===== config.mk =====
export PLATFORM = ihp-sg13g2
export DESIGN_NAME = buffered_uart
export DESIGN_NICKNAME = d
export VERILOG_FILES = /design/src/rtl/buffered_uart.sv
export SDC_FILE = /design/constraint.sdc
export NUM_CORES = 1
export LEC_CHECK = 0
export BUFFER_PORTS_ARGS = -buffer_cell sg13g2_buf_1
export CAP_MARGIN = 20
export CORE_MARGIN = 25
export CORE_UTILIZATION = 30
export CTS_CLUSTER_SIZE = 7
export DETAILED_ROUTE_END_ITERATION = 6
export SYNTH_ARGS = -nofsm -noshare
export SYNTH_HDL_FRONTEND = slang
export SYNTH_SLANG_ARGS = --single-unit
export TNS_END_PERCENT = 30

===== constraint.sdc =====
create_clock -name clk -period 1.9 [get_ports clk]
set_input_delay 0.19 -clock clk [delete_from_list [all_inputs] [get_ports clk]]
set_output_delay 0.19 -clock clk [all_outputs]
set_load 0.05 [all_outputs]

===== src/rtl/buffered_uart.sv =====
// Full-duplex UART with runtime frame format and a FIFO on each direction.
// Both serial engines latch their configuration at frame start.
module buffered_uart #(
  parameter int unsigned CLOCK_SCALE_BITS = 16,
  parameter int unsigned FIFO_DEPTH_LOG2  = 4
) (
  input  logic                        clk,
  input  logic                        rst,
  input  logic [CLOCK_SCALE_BITS-1:0] cyclesPerBit,
  input  logic [1:0]                  dataBits,
  input  logic [1:0]                  parityMode,
  input  logic                        twoStopBits,
  input  logic                        txWriteEnable,
  input  logic [7:0]                  txData,
  output logic                        txFull,
  output logic                        txBusy,
  output logic [FIFO_DEPTH_LOG2:0]    txCount,
  input  logic                        rxReadEnable,
  output logic                        rxDataAvailable,
  output logic [7:0]                  rxData,
  output logic                        rxParityError,
  output logic                        rxFrameError,
  output logic [FIFO_DEPTH_LOG2:0]    rxCount,
  output logic                        rxOverflow,
  input  logic                        clearErrors,
  input  logic                        rx,
  output logic                        tx
);
  localparam int unsigned DEPTH = 1 << FIFO_DEPTH_LOG2;

  typedef enum logic [2:0] {TX_IDLE, TX_START, TX_DATA, TX_PARITY, TX_STOP1, TX_STOP2} tx_state_t;
  typedef enum logic [2:0] {RX_IDLE, RX_START, RX_DATA, RX_PARITY, RX_STOP} rx_state_t;

  logic [7:0]                 tx_mem [DEPTH];
  logic [FIFO_DEPTH_LOG2-1:0] tx_wr, tx_rd;
  logic                       tx_pop, tx_push, tx_empty;
  logic [7:0]                 tx_head, tx_masked;

  assign tx_empty = (txCount == '0);
  assign txFull   = txCount[FIFO_DEPTH_LOG2];
  assign tx_push  = txWriteEnable && (!txFull || tx_pop);
  assign tx_head  = tx_mem[tx_rd];

  always_ff @(posedge clk or negedge rst) begin
    if (!rst) begin
      tx_wr   <= '0;
      tx_rd   <= '0;
      txCount <= '0;
    end else begin
      if (tx_push) tx_wr <= tx_wr + 1'b1;
      if (tx_pop)  tx_rd <= tx_rd + 1'b1;
      if (tx_push && !tx_pop)      txCount <= txCount + 1'b1;
      else if (!tx_push && tx_pop) txCount <= txCount - 1'b1;
    end
  end

  always_ff @(posedge clk) if (tx_push) tx_mem[tx_wr] <= txData;

  tx_state_t                   tx_state, tx_state_n;
  logic [CLOCK_SCALE_BITS-1:0] tx_timer, tx_timer_n, tx_cpb, tx_cpb_n;
  logic [2:0]                  tx_idx, tx_idx_n, tx_last, tx_last_n;
  logic [7:0]                  tx_sh, tx_sh_n;
  logic                        tx_par, tx_par_n, tx_par_en, tx_par_en_n, tx_two, tx_two_n;
  logic                        tx_n, tx_bit_end, tx_free;

  assign tx_masked = tx_head & (8'hFF >> (2'd3 - dataBits));
  assign txBusy    = !tx_empty || (tx_state != TX_IDLE);

  always_ff @(posedge clk or negedge rst) begin
    if (!rst) begin
      tx_state  <= TX_IDLE;
      tx_timer  <= '0;
      tx_cpb    <= '0;
      tx_idx    <= '0;
      tx_last   <= '0;
      tx_sh     <= '0;
      tx_par    <= 1'b0;
      tx_par_en <= 1'b0;
      tx_two    <= 1'b0;
      tx        <= 1'b1;
    end else begin
      tx_state  <= tx_state_n;
      tx_timer  <= tx_timer_n;
      tx_cpb    <= tx_cpb_n;
      tx_idx    <= tx_idx_n;
      tx_last   <= tx_last_n;
      tx_sh     <= tx_sh_n;
      tx_par    <= tx_par_n;
      tx_par_en <= tx_par_en_n;
      tx_two    <= tx_two_n;
      tx        <= tx_n;
    end
  end

  // tx is registered from the next state, so the line changes on the same edge as the state.
  always_comb begin
    tx_state_n  = tx_state;
    tx_timer_n  = tx_timer + 1'b1;
    tx_cpb_n    = tx_cpb;
    tx_idx_n    = tx_idx;
    tx_last_n   = tx_last;
    tx_sh_n     = tx_sh;
    tx_par_n    = tx_par;
    tx_par_en_n = tx_par_en;
    tx_two_n    = tx_two;
    tx_n        = tx;
    tx_pop      = 1'b0;
    tx_bit_end  = (tx_timer == tx_cpb);
    case (tx_state)
      TX_START: if (tx_bit_end) begin
        tx_state_n = TX_DATA;
        tx_timer_n = '0;
        tx_idx_n   = '0;
        tx_n       = tx_sh[0];
      end
      TX_DATA: if (tx_bit_end) begin
        tx_timer_n = '0;
        if (tx_idx == tx_last) begin
          tx_state_n = tx_par_en ? TX_PARITY : TX_STOP1;
          tx_n       = tx_par_en ? tx_par : 1'b1;
        end else begin
          tx_idx_n = tx_idx + 1'b1;
          tx_sh_n  = tx_sh >> 1;
          tx_n     = tx_sh[1];
        end
      end
      TX_PARITY: if (tx_bit_end) begin
        tx_state_n = TX_STOP1;
        tx_timer_n = '0;
        tx_n       = 1'b1;
      end
      TX_STOP1: if (tx_bit_end && tx_two) begin
        tx_state_n = TX_STOP2;
        tx_timer_n = '0;
      end
      default: ;
    endcase
    // Loading straight from the end of the last stop bit keeps back-to-back frames gapless.
    tx_free = (tx_state == TX_IDLE) ||
              (tx_bit_end && ((tx_state == TX_STOP2) || (tx_state == TX_STOP1 && !tx_two)));
    if (tx_free) begin
      tx_state_n = TX_IDLE;
      tx_timer_n = '0;
      tx_n       = 1'b1;
      if (!tx_empty) begin
        tx_pop      = 1'b1;
        tx_state_n  = TX_START;
        tx_n        = 1'b0;
        tx_cpb_n    = cyclesPerBit;
        tx_last_n   = 3'(dataBits) + 3'd4;
        tx_sh_n     = tx_masked;
        tx_par_en_n = ^parityMode;
        tx_par_n    = (^tx_masked) ^ parityMode[1];
        tx_two_n    = twoStopBits;
      end
    end
  end

  logic [9:0]                 rx_mem [DEPTH];
  logic [FIFO_DEPTH_LOG2-1:0] rx_wr, rx_rd;
  logic                       rx_push, rx_pop, rx_store, rx_full, rx_empty;
  logic [9:0]                 rx_entry, rx_head;

  assign rx_empty        = (rxCount == '0);
  assign rx_full         = rxCount[FIFO_DEPTH_LOG2];
  assign rx_pop          = rxReadEnable && !rx_empty;
  assign rx_store        = rx_push && (!rx_full || rx_pop);
  assign rx_head         = rx_empty ? '0 : rx_mem[rx_rd];
  assign rxDataAvailable = !rx_empty;
  assign {rxParityError, rxFrameError, rxData} = rx_head;

  always_ff @(posedge clk or negedge rst) begin
    if (!rst) begin
      rx_wr      <= '0;
      rx_rd      <= '0;
      rxCount    <= '0;
      rxOverflow <= 1'b0;
    end else begin
      if (rx_store) rx_wr <= rx_wr + 1'b1;
      if (rx_pop)   rx_rd <= rx_rd + 1'b1;
      if (rx_store && !rx_pop)      rxCount <= rxCount + 1'b1;
      else if (!rx_store && rx_pop) rxCount <= rxCount - 1'b1;
      if (rx_push && !rx_store) rxOverflow <= 1'b1;
      else if (clearErrors)     rxOverflow <= 1'b0;
    end
  end

  always_ff @(posedge clk) if (rx_store) rx_mem[rx_wr] <= rx_entry;

  rx_state_t                   rx_state, rx_state_n;
  logic [CLOCK_SCALE_BITS-1:0] rx_timer, rx_timer_n, rx_cpb, rx_cpb_n;
  logic [2:0]                  rx_idx, rx_idx_n, rx_last, rx_last_n;
  logic [7:0]                  rx_sh, rx_sh_n;
  logic                        rx_acc, rx_acc_n, rx_par_en, rx_par_en_n, rx_odd, rx_odd_n;
  logic                        rx_meta, rx_s, rx_prev, rx_sample;

  assign rx_entry = {rx_par_en && (rx_acc != rx_odd), ~rx_s, rx_sh};

  always_ff @(posedge clk or negedge rst) begin
    if (!rst) begin
      rx_meta   <= 1'b1;
      rx_s      <= 1'b1;
      rx_prev   <= 1'b1;
      rx_state  <= RX_IDLE;
      rx_timer  <= '0;
      rx_cpb    <= '0;
      rx_idx    <= '0;
      rx_last   <= '0;
      rx_sh     <= '0;
      rx_acc    <= 1'b0;
      rx_par_en <= 1'b0;
      rx_odd    <= 1'b0;
    end else begin
      rx_meta   <= rx;
      rx_s      <= rx_meta;
      rx_prev   <= rx_s;
      rx_state  <= rx_state_n;
      rx_timer  <= rx_timer_n;
      rx_cpb    <= rx_cpb_n;
      rx_idx    <= rx_idx_n;
      rx_last   <= rx_last_n;
      rx_sh     <= rx_sh_n;
      rx_acc    <= rx_acc_n;
      rx_par_en <= rx_par_en_n;
      rx_odd    <= rx_odd_n;
    end
  end

  always_comb begin
    rx_state_n  = rx_state;
    rx_timer_n  = rx_timer + 1'b1;
    rx_cpb_n    = rx_cpb;
    rx_idx_n    = rx_idx;
    rx_last_n   = rx_last;
    rx_sh_n     = rx_sh;
    rx_acc_n    = rx_acc;
    rx_par_en_n = rx_par_en;
    rx_odd_n    = rx_odd;
    rx_push     = 1'b0;
    rx_sample   = (rx_timer == rx_cpb);
    case (rx_state)
      RX_IDLE: if (rx_prev && !rx_s) begin
        rx_state_n  = RX_START;
        rx_timer_n  = '0;
        rx_cpb_n    = cyclesPerBit;
        rx_last_n   = 3'(dataBits) + 3'd4;
        rx_par_en_n = ^parityMode;
        rx_odd_n    = parityMode[1];
        rx_sh_n     = '0;
        rx_acc_n    = 1'b0;
      end
      RX_START: if (rx_timer == (rx_cpb >> 1)) begin
        rx_timer_n = '0;
        rx_idx_n   = '0;
        rx_state_n = rx_s ? RX_IDLE : RX_DATA;
      end
      RX_DATA: if (rx_sample) begin
        rx_timer_n      = '0;
        rx_sh_n[rx_idx] = rx_s;
        rx_acc_n        = rx_acc ^ rx_s;
        if (rx_idx == rx_last) rx_state_n = rx_par_en ? RX_PARITY : RX_STOP;
        else                   rx_idx_n   = rx_idx + 1'b1;
      end
      RX_PARITY: if (rx_sample) begin
        rx_timer_n = '0;
        rx_acc_n   = rx_acc ^ rx_s;
        rx_state_n = RX_STOP;
      end
      RX_STOP: if (rx_sample) begin
        rx_push    = 1'b1;
        rx_state_n = RX_IDLE;
      end
      default: ;
    endcase
  end
endmodule

---- After elaboration in Yosys (flattened, before gate mapping) ----
Memories as Yosys holds them, arrays and structs flattened.
Cells that the tools add are included.
operators by class
  $add $sub $neg .......................... 14
  $lt $le $gt $ge ......................... 2
  equal/unequal tests ..................... 31
  shift operators ......................... 1
  multiplexer cells ....................... 71
  bitwise operators ....................... 5
  reduce and logical (&&, ||, !) cells .... 57
operators by type and width
  kind                     number
  $mux W16                 6
  $mux W3                  20
  $mux W8                  7
  $pmux W16 S3             1
  $add A16 B1 Y16 const B  2
  $eq A16 B16 Y1           2
  $pmux W16 S2             1
  $mux W1                  21
  $mux W5                  4
  $ne A2 B2 Y1 const B     10
  $add A4 B1 Y4 const B    4
  $eq A16 B15 Y1           1
  $pmux W8 S2              1
  $ne A3 B3 Y1 const B     5
  $pmux W3 S5              1
  $logic_and A1 B1 Y1      14
  $reduce_bool A2 Y1       7
  $eq A3 B2 Y1 const B     4
  $pmux W3 S2              2
  $pmux W3 S4              1
  $reduce_and A4 Y1        3
  $add A5 B1 Y5 const B    2
  $logic_not A1 Y1         10
  $logic_not A5 Y1         2
  34 further kinds         50
storage, ports and cells
  register bits ........................... 135
  memory bits (writable) .................. 288
  bits of input ports ..................... 35
  output and inout bits ................... 25
  word-level logic and storage cells ...... 212
  memories kept ........................... 2
memory list
  name    words  width  read ports  clocked after Yosys merged registers in  wr ports  line  text
  rx_mem  16     10     1           0                                        1         159   logic [9:0] rx_mem [DEPTH];
  tx_mem  16     8      1           0                                        1         34    logic [7:0] tx_mem [DEPTH];

---- Depth between registers and ports, before layout ----
Gate-level depths: netlist of the first run.
  word-level depth ........................ 12
  depth in mapped cells ................... 13
  gate-level depth less buffers ........... 8

---- Least setup slack after synthesis of the first run ----
No wires, ideal clock.
  path type ............................... flip-flop to flip-flop
  start point ............................. register tx_rd[0]
  end point ............................... register tx_par
  library setup time ...................... 116 ps
  arrival ................................. 1,736 ps
  data required time ...................... 1,784 ps
  setup slack ............................. 49 ps
  cell stages (with the launch flop) ...... 10
  buffers on the path ..................... 3
  clock period less this slack ............ 1,851 ps
  cells stage by stage .................... dfrbpq_1 > buf_2 > buf_2 > buf_2 > mux4_1 > mux4_1 > xnor2_1 > or3_1 > a221oi_1 > or3_1
on the way
  cells in the longest elaborated chain, start to end .. 4
RTL lines
  element                 line  text
  from (decl)             35    logic [FIFO_DEPTH_LOG2-1:0] tx_wr, tx_rd;
  from (signal assigned)  51    if (tx_pop) tx_rd <= tx_rd + 1'b1;
  $mem_v2 Z16 W8          n/a
  $and A8 B8 Y8           66    assign tx_masked = tx_head & (8'hFF >> (2'd3 - dataBits));
  $reduce_xor A8 Y1       153   tx_par_n = (^tx_masked) ^ parityMode[1];
  $xor A1 B1 Y1           153
  to (signal assigned)    88    tx_par <= tx_par_n;
  to (decl)               63    logic tx_par, tx_par_n, tx_par_en, tx_par_en_n, tx_two, tx_two_n;
No other way between the ends.
A chain may end at the register's enable or synchronous reset.

---- Final worst setup path of the first run ----
  start point ............................. register tx_timer[10]
  end point ............................... memory tx_mem[13][6]
on the way
  cells in the longest elaborated chain, start to end .. 8
RTL lines
  element                        line  text
  from (decl)                    60    logic [CLOCK_SCALE_BITS-1:0] tx_timer, tx_timer_n, tx_cpb, tx_cpb_n;
  from (signal assigned)         83    tx_timer <= tx_timer_n;
  $eq A16 B16 Y1                 108   tx_bit_end = (tx_timer == tx_cpb);
  $logic_and A1 B1 Y1            140   (tx_bit_end && ((tx_state == TX_STOP2) || (tx_state == TX_STOP1 && !tx_two)));
  $logic_or A1 B1 Y1             139   tx_free = (tx_state == TX_IDLE) ||
  $mux W1                        141   if (tx_free) begin
  $logic_or A1 B1 Y1             41    assign tx_push = txWriteEnable && (!txFull || tx_pop);
  $logic_and A1 B1 Y1            41
  $mux W1                        57    always_ff @(posedge clk) if (tx_push) tx_mem[tx_wr] <= txData;
  $mux W1 (implied by the code)  57
  to (decl)                      34
No other way between the ends.

==> results of run 1 <==
==> placed cells by master (no fill, tap or decap), types with 4 or more instances in the layout <==
cell type  synthesis  final
and4_1             5      5
a21oi_1           19     18
nor4_1             8      4
nand3_1           31     31
inv_1             26     26
nor4_2             1      5
nand2b_1          25     25
buf_16             0     84
nor2_1            75     71
mux2_1           342    342
nor3_2             1      4
mux4_1            86     86
nor2_2             1      5
buf_8             11     30
a22oi_1            7      7
buf_1            109    188
nand2_2            2      4
dfrbpq_2           0     10
nor3_1            13     10
and2_1            26     24
tiehi              1    288
nor2b_1           23     23
dfrbpq_1         423    413
xnor2_1           64     64
o21ai_1           50     50
buf_4             38     24
nand4_1           25     25
nand2_1           38     36
buf_2             26     27
and3_1             8      8
or2_1              7      7
xor2_1            48     48
==> flip-flops by register name (all words and copies together), names as in the netlist, 5 cells and up <==
name / flops
txCount: 5
tx_mem: 128
tx_sh: 8
rx_sh: 8
tx_cpb: 16
rx_cpb: 16
rx_timer: 16
rxCount: 5
tx_timer: 16
rx_mem: 160
==> power by group <==
part	switching, mW	internal, mW
Combinational	2.52	3.95
Clock	2.86	6.19
Sequential	0.888	14.2
==> cells by family (layout without fill, tap and decap cells) <==
group,count (synthesis),in the layout,share of synthesized area [%]
multiplexers,428,428,25.4
flip-flops,423,423,55.6
AND/OR/NAND/NOR,298,298,7.17
buffers and inverters,210,380,5.31
XOR/XNOR,112,112,4.36
AO/OA/AOI/OAI,82,82,2.10
other,1,288,0.0195
==> area by class of cell <==
| cell class | count | share of cell area, % |
|---|---|---|
| clock buffer | 81 | 8.33 |
| clock inverter | 1 | 0.0247 |
| inverter | 26 | 0.321 |
| multi-input combinational | 920 | 33.2 |
| sequential | 423 | 47.0 |
| tie | 288 | 4.74 |
| timing repair buffer | 272 | 6.35 |
==> routing by layer <==
layer	vias up	global-route usage (%)	part of all wire (%)
Metal5	-	0	0
Metal4	0	0.0285	1.6
Metal3	161	8.26	45
Metal2	5534	12.1	53
Metal1	6486	-	-
==> worst max-delay path: stages, from the launching register on <==
cell and delay [ns]:
dfrbpq_2 0.20, xor2_1 0.12, nor4_2 0.15, nand4_1 0.25, buf_2 0.14, o21ai_1 0.15, nand2_2 0.08, a21oi_2 0.16
buf_2 0.13, nand4_1 0.12, buf_4 0.15, mux2_1 0.15
==> timing repair <==
action / in CTS / in global routing
resized for setup: 9 / 39
setup endpoints to repair: 168 / 296
pin swaps: 8 / 17
setup buffers: 3 / 11
cloned: 0 / 0
==> final timing paths <==
check | from | end | slack, ns | depth (start not counted)
worst max-delay path | tx_timer[10] | tx_mem[13][6] | -0.03 | 11
worst min-delay path | rx | rx_meta | 0.03 | 2
worst max register to register | tx_timer[10] | tx_mem[13][6] | -0.03 | 11
worst min register to register | rx_meta | rx_s | 0.19 | 0
max in group asynchronous | rst | rx_cpb[6] | 1.10 | 3
min in group asynchronous | rst | rx_idx[2] | 0.40 | 2
==> through the flow <==
step | setup WS [ns] | std cells | total power [mW] | TNS (ns)
floorplan | 0.0485 | 1841 | 20.0 | 0
global placement | -0.198 | 1916 | 21.3 | -17.04
detailed placement | -0.182 | 1916 | 21.5 | -15.54
CTS | -0.0791 | 2001 | 30.6 | -1.72
global route | -0.185 | 2011 | 31.6 | -19.34
finish | -0.0308 | 2011 | 30.6 | -0.643
==> flow_metrics.env, run 1 <==
export IMPL_status="complete, but fails checks"
export IMPL_netlist_area_mm2=0.0373
export IMPL_synth_main_ff_cell="dfrbpq_1"
export IMPL_cellPowerDensity_mw_per_mm2=694
export IMPL_critPathKind="reg -> reg"
export IMPL_report_final_slew_viol_count=0
export IMPL_start_kind="flip-flop"
export IMPL_failed_checks="fanout limit, setup timing"
export IMPL_pin_count=60
export IMPL_drv_fanout=1
export IMPL_drt_iter0_markers=382
export IMPL_area_sequential_mm2=0.0207
export IMPL_start_util_pct=30.5
export IMPL_yosys_warnings=1
export IMPL_final_area_mm2=0.0441
export IMPL_rsz0062_at_grt="yes"
export IMPL_track_usage_pct=5.01
export IMPL_taps=0
export IMPL_netlist_top_cell_by_area="dfrbpq_1"
export IMPL_dr_wl_metal3_mm=27.9
export IMPL_htree_levels=4
export IMPL_insertion_delay_ns=0.32
export IMPL_grt_max_degree=17
export IMPL_crit_fanout=8
export IMPL_path_clk_slew_ns=0.02
export IMPL_wl_metal2_mm=33.2
export IMPL_cts_sinks=423
export IMPL_cts_tree="done"
export IMPL_cts_buffers=78
export IMPL_dieWidth_um=402
export IMPL_drc_errors=0
export IMPL_gr_total_overflow=0
export IMPL_fin_crit_sh_pct=102
export IMPL_syn_inst=1554
export IMPL_wl_mm=62.2
export IMPL_die_h_um=402
export IMPL_multiInputGateArea_mm2=0.0147
export IMPL_grt_pass1_vias=13500
export IMPL_design_die_area_mm2=0.162
export IMPL_fin_crit_ns=1.93
export IMPL_fmax_mhz=518
export IMPL_crit_arrival_ns=2.12
export IMPL_post_synth_top_area_fraction_pct=55.6
export IMPL_setup_slack_ns=-0.0308
export IMPL_final_util_pct=36.1
export IMPL_ant_nets=0
export IMPL_peakVddDrop_mv=20.9
export IMPL_post_dp_hpwl_mm=47.6
export IMPL_clockRootBuffer="buf_16"
export IMPL_fillers=7365
export IMPL_avgSynthCellArea_um2=24.0
export IMPL_skew_ns=0.00804
export IMPL_synthDistinctLibCells=39
export IMPL_route_metal4_wl_mm=1.03
export IMPL_antenna_found_initial=0
export IMPL_required_ns=2.09
export IMPL_yosysMostFrequentCell="dfrbpq_1"
export IMPL_n_antenna_cell=0
export IMPL_finalHoldViolations=0
export IMPL_coreArea_mm2=0.122
export IMPL_port_buffer_count=59
export IMPL_place_area_mm2=0.0400
export IMPL_place_congestion=0.456
export IMPL_fin_hold_ws_ns=0.0345
export IMPL_wl_per_cell_um=30.9
export IMPL_setup_violations=42
export IMPL_synth_seq_area_share_pct=55.6
export IMPL_ys_ff_latch=423
export IMPL_maxSlewHeadroom_pct=86.1
export IMPL_timing_worst_slew_pin_value_ns=0.347
export IMPL_drive_above_1_share_pct=10.0
export IMPL_synth_commonest_cells="dfrbpq_1, mux2_1, buf_1, mux4_1, nor2_1"
export IMPL_num_rows=92
export IMPL_num_vias=12200
export IMPL_maxCapViolations=0
export IMPL_dr_pass1_iters=4
export IMPL_via_per_inst=6.06
export IMPL_min_path_type="in -> reg"
export IMPL_end_kind="flip-flop"
export IMPL_grt_pass1_wl_mm=96.6
export IMPL_yosys_top_cells_area="dfrbpq_1, mux2_1, mux4_1"
export IMPL_clock_path_buffers=3
export IMPL_p_leak_nw=5210
export IMPL_fin_nets=2044
export IMPL_ctsHoldBuffers=0
export IMPL_area_delta_synth_final_pct=18.4
Note: power is estimated with default switching activity, not from simulation.
==> run 2: changes to the inputs <==
- CELL_PAD_IN_SITES_DETAIL_PLACEMENT: default -> 1
- CELL_PAD_IN_SITES_GLOBAL_PLACEMENT: default -> 1
- PLACE_DENSITY_LB_ADDON: default -> 0.1
==> run 2 against run 1 <==
The flow finishes with violations (fanout limit). Clock power up 0.9%. Global-route usage up 0.87 points. First-iteration DRC count increased by 0.79%. Clock skew hardly changed. Sequential cell count unchanged. Non-clock buffer count up 49. Sequential power about the same. Sequential share of layout area shrank 0.36 points. Utilization is 0.28 points higher. Die area did not move. Worst hold slack improved by 0.045 ns. Final area grew 0.79%. Critical path type unchanged.
==> flow_metrics.env, run 2 (synthesis gave the netlist of run 1 again) <==
export IMPL_fin_hold_ws_ns=0.0797
export IMPL_critPathKind="reg -> reg"
export IMPL_final_common_cell="dfrbpq_1"
export IMPL_grt_pass1_vias=14000
export IMPL_setup_violations=0
export IMPL_post_dp_hpwl_mm=53.7
export IMPL_start_kind="flip-flop"
export IMPL_path_clk_slew_ns=0.02
export IMPL_cts_tree="done"
export IMPL_reg_top3="rx_mem x160, tx_mem x128"
export IMPL_fillers=7914
export IMPL_fin_crit_ns=1.87
export IMPL_pin_count=60
export IMPL_rsz0062_at_grt="yes"
export IMPL_status="complete, but fails checks"
export IMPL_wl_per_cell_um=34.7
export IMPL_dieWidth_um=402
export IMPL_die_h_um=402
export IMPL_largest_reg_flops=160
export IMPL_busiest_layer="Metal2"
export IMPL_htree_levels=4
export IMPL_dr_pass1_iters=4
export IMPL_dp_slack_ns=-0.0964
export IMPL_cellPowerDensity_mw_per_mm2=694
export IMPL_crit_fanout=7
export IMPL_multiInputGateArea_mm2=0.0146
export IMPL_final_util_pct=36.3
export IMPL_wl_mm=71.6
export IMPL_start_util_pct=30.5
export IMPL_metal2_usage_pct=13.8
export IMPL_drv_fanout=1
export IMPL_skew_ns=0.00817
export IMPL_maxSlewHeadroom_pct=85.3
export IMPL_clock_path_buffers=3
export IMPL_largest_register="rx_mem"
export IMPL_report_final_slew_viol_count=0
export IMPL_via_per_inst=5.93
export IMPL_coreArea_mm2=0.122
export IMPL_crit_arrival_ns=2.08
export IMPL_final_cell_mix="dfrbpq_1, mux2_1, tiehi"
export IMPL_num_rows=92
export IMPL_port_buffer_count=59
export IMPL_required_ns=2.11
export IMPL_place_congestion=0.451
export IMPL_grt_pass1_wl_mm=108
export IMPL_route_metal4_wl_um=355
export IMPL_fmax_mhz=535
export IMPL_drive_above_1_share_pct=10.9
export IMPL_dr_wl_metal3_mm=33.3
export IMPL_design_die_area_mm2=0.162
export IMPL_insertion_delay_ns=0.33
export IMPL_metal4_usage_pct=0
export IMPL_cts_buffers=78
export IMPL_drc_errors=0
export IMPL_num_vias=12200
export IMPL_final_instance_count_excl_fill=2060
export IMPL_setup_slack_ns=0.0320
export IMPL_ant_nets=0
export IMPL_grt_max_degree=17
export IMPL_clockRootBuffer="buf_16"
export IMPL_drt_iter0_markers=385
export IMPL_p_leak_nw=5030
export IMPL_track_usage_pct=5.87
export IMPL_gr_total_overflow=0
export IMPL_fin_crit_sh_pct=98.3
export IMPL_dp_cells=1961
export IMPL_fin_nets=2093
export IMPL_min_path_type="in -> reg"
export IMPL_peakVddDrop_mv=13.2
export IMPL_end_kind="flip-flop"
export IMPL_wl_metal2_mm=37.9
export IMPL_metal3_usage_pct=9.99
export IMPL_timing_worst_slew_pin_value_ns=0.369
export IMPL_taps=0
export IMPL_maxCapViolations=0
export IMPL_area_delta_synth_final_pct=19.3
export IMPL_cts_sinks=423
export IMPL_failed_checks="fanout limit"
export IMPL_finalHoldViolations=0
export IMPL_antenna_found_initial=0
export IMPL_area_sequential_mm2=0.0207
export IMPL_r2r_slack_ns=0.03
export IMPL_n_antenna_cell=0
## run 2: critical path, stage by stage (launching register included)
cell and delay (ns):
dfrbpq_1 0.20, xor2_1 0.11, nor4_1 0.15, nand4_1 0.16, buf_2 0.12, o21ai_1 0.16, nand2_2 0.10, a21oi_2 0.13
buf_8 0.12, nand4_1 0.18, buf_4 0.16, mux2_1 0.14
## run 2: final cells by class
type                       instances  share of cell area, %
sequential                       423                   46.6
multi-input combinational        920                   32.9
clock buffer                      81                   8.26
timing repair buffer             321                   7.14
tie                              288                   4.70
inverter                          26                  0.318
clock inverter                     1                 0.0245
## run 2: per-stage QoR
stage	instance area, um^2	power [mW]	TNS [ns]
floorplan	39400	20.0	0
global placement	40300	21.7	-5.10
detailed placement	40300	21.7	-7.04
CTS	44200	31.1	-0.562
global route	44500	32.1	-18.73
finish	44500	30.8	0
## run 2: final timing paths
kind | start | end | cells after the start
setup / recovery | tx_timer[8] | tx_mem[7][6] | 11
hold / removal | cyclesPerBit[13] | tx_cpb[13] | 2
setup reg to reg | tx_timer[8] | tx_mem[7][6] | 11
hold reg to reg | rx_meta | rx_s | 0
max in group asynchronous | rst | rx_cpb[5] | 3
min in group asynchronous | rst | rx_par_en | 1
## run 2: power by group
group	switching, mW	internal (mW)
clock	2.95	6.19
sequential	0.844	14.2
combinational	2.66	4.00
total	6.46	24.4
## run 2: per-layer routing
metal	part of all wire, %	vias to the layer above
Metal5	0	-
Metal4	0.50	0
Metal3	46	43
Metal2	53	5570
Metal1	-	6593
## run 2: repair_timing
action	in CTS	in global routing
hold endpoints to repair	3	0
hold buffers	3	0
pin swaps	6	14
resized for setup	23	54
endpoints found under the setup margin	171	301
setup buffers	9	10
==> run 3: changes to the inputs <==
- REMOVE_ABC_BUFFERS: default -> 1
==> run 3 against run 2 <==
The run still ends with fanout limit unresolved. Utilization grew 0.13 points. Non-clock buffer count fell by 4. Sequential cell count is the same. Total power decreased by 0.33%. Sequential power is essentially flat. Via count rose by 0.11%. Global-route usage down 0.19 points. Worst hold slack got worse by 0.0097 ns. Maximum frequency rose by 1.7%. Die area is the same. Critical path depth is 1 higher. Critical endpoint is now tx_mem[1][4]. Largest cell class unchanged.
==> flow_metrics.env, run 3 (synthesis gave the netlist of run 1 again) <==
export IMPL_r2r_cells=12
export IMPL_cts_tree="done"
export IMPL_crit_fanout=7
export IMPL_num_rows=92
export IMPL_fin_hold_ws_ns=0.0700
export IMPL_taps=0
export IMPL_via_per_inst=5.94
export IMPL_metal4_usage_pct=0
export IMPL_regToRegEndpoint="tx_mem[1][4]"
export IMPL_grt_pass1_wl_mm=106
export IMPL_num_vias=12200
export IMPL_final_area_mm2=0.0446
export IMPL_fin_crit_sh_pct=96.7
export IMPL_cts_buffers=78
export IMPL_wl_per_cell_um=33.8
export IMPL_busiest_layer="Metal2"
export IMPL_critPathLaunch="tx_timer[4]"
export IMPL_place_congestion=0.447
export IMPL_min_path_type="in -> reg"
export IMPL_skew_ns=0.00953
export IMPL_design_die_area_mm2=0.162
export IMPL_critPathKind="reg -> reg"
export IMPL_reg_top3="rx_mem x160, tx_mem x128"
export IMPL_largest_reg_flops=160
export IMPL_p_leak_nw=5020
export IMPL_start_util_pct=30.5
export IMPL_ant_nets=0
export IMPL_required_ns=2.11
export IMPL_insertion_delay_ns=0.33
export IMPL_peakVddDrop_mv=28.6
export IMPL_failed_checks="fanout limit"
export IMPL_grt_pass1_vias=14200
export IMPL_fin_crit_ns=1.84
export IMPL_rsz0062_at_grt="yes"
export IMPL_clock_path_buffers=3
export IMPL_port_buffer_count=59
export IMPL_place_area_mm2=0.0405
export IMPL_cellPowerDensity_mw_per_mm2=689
export IMPL_die_h_um=402
export IMPL_metal3_usage_pct=9.31
export IMPL_dp_cells=1952
export IMPL_fmax_mhz=544
export IMPL_coreArea_mm2=0.122
export IMPL_grt_max_degree=17
export IMPL_track_usage_pct=5.68
export IMPL_post_dp_hpwl_mm=53.0
export IMPL_crit_arrival_ns=2.04
export IMPL_maxCapViolations=0
export IMPL_cts_sinks=423
export IMPL_fillers=7929
export IMPL_setup_worst_path_end="tx_mem[1][4]"
export IMPL_area_sequential_mm2=0.0208
export IMPL_dieWidth_um=402
export IMPL_report_final_slew_viol_count=0
export IMPL_maxSlewHeadroom_pct=84.5
export IMPL_htree_levels=4
export IMPL_n_antenna_cell=0
export IMPL_drc_errors=0
export IMPL_fin_nets=2089
export IMPL_drive_above_1_share_pct=11.4
export IMPL_wl_mm=69.5
export IMPL_drv_fanout=1
export IMPL_final_cell_mix="dfrbpq_1, mux2_1, tiehi"
export IMPL_timing_worst_slew_pin_value_ns=0.388
export IMPL_finalHoldViolations=0
export IMPL_end_kind="flip-flop"
export IMPL_final_instance_count_excl_fill=2056
export IMPL_drt_iter0_markers=387
export IMPL_dp_slack_ns=-0.104
export IMPL_setup_violations=0
export IMPL_metal2_usage_pct=13.8
export IMPL_antenna_found_initial=0
export IMPL_gr_total_overflow=0
export IMPL_r2r_slack_ns=0.06
export IMPL_largest_register="rx_mem"
export IMPL_r2r_start="tx_timer[4]"
export IMPL_pin_count=60
export IMPL_start_kind="flip-flop"
export IMPL_clockRootBuffer="buf_16"
export IMPL_multiInputGateArea_mm2=0.0146
export IMPL_status="complete, but fails checks"
export IMPL_setup_slack_ns=0.0633
export IMPL_path_clk_slew_ns=0.02
export IMPL_final_common_cell="dfrbpq_1"
export IMPL_area_delta_synth_final_pct=19.7
export IMPL_dr_pass1_iters=6
## run 3: cell count changes in the layout (fill, tap and decap cells not counted), sizes merged
cell         delta
buf             -3
dlygate4sd3     -1
## run 3: final cells by class
class,instances,share of cell area [%]
multi-input cells,920,32.8
repair buffers,317,7.41
tie cells,288,4.68
clock inverters,1,0.0244
flip-flops and latches,423,46.5
inverters,26,0.317
clock buffers,81,8.23
## run 3: layer usage
layer / wire, um / part of all wire [%]
Metal5: 0 / 0
Metal4: 166 / 0.24
Metal3: 30900 / 44
Metal2: 38400 / 55
## run 3: worst min-delay path by stage
stage	from	endpoint	depth (start not counted)
after floorplan	rx_meta	rx_s	0
after detailed placement	rx_meta	rx_s	0
after global routing	twoStopBits	tx_two	2
final	twoStopBits	tx_two	2
after global placement	rx_meta	rx_s	0
after CTS	twoStopBits	tx_two	2
## run 3: timing repair
item / CTS / global route
hold buffers: 2 / 0
pin swaps: 6 / 17
hold endpoints to repair: 2 / 0
resized for setup: 12 / 51
setup buffers: 6 / 15
endpoints found under the setup margin: 164 / 307
## run 3: worst max-delay path, stage by stage, from the launching register on
cell,delay (ns)
dfrbpq_2,0.20
xor2_1,0.12
nor4_2,0.18
nand4_1,0.12
buf_2,0.12
o21ai_1,0.15
nand2_2,0.08
a21oi_2,0.10
buf_8,0.11
buf_1,0.08
nand4_1,0.17
buf_4,0.15
mux2_1,0.14
## run 3: report_power, final
group	total, mW	switching [mW]	internal [mW]
sequential	15.1	0.895	14.2
combinational	6.50	2.56	3.94
clock	9.14	2.95	6.19
total	30.7	6.41	24.3
## run 3: metrics by stage
stage                     util, %  power, mW   TNS, ns
after floorplan                 -       20.0    -40.77
after global placement       33.1       21.7     -2.69
after detailed placement     33.1       21.7     -7.58
after CTS                    36.2       31.0  -0.00468
after global routing         36.5       32.0     -4.94
final                        36.5       30.7         0
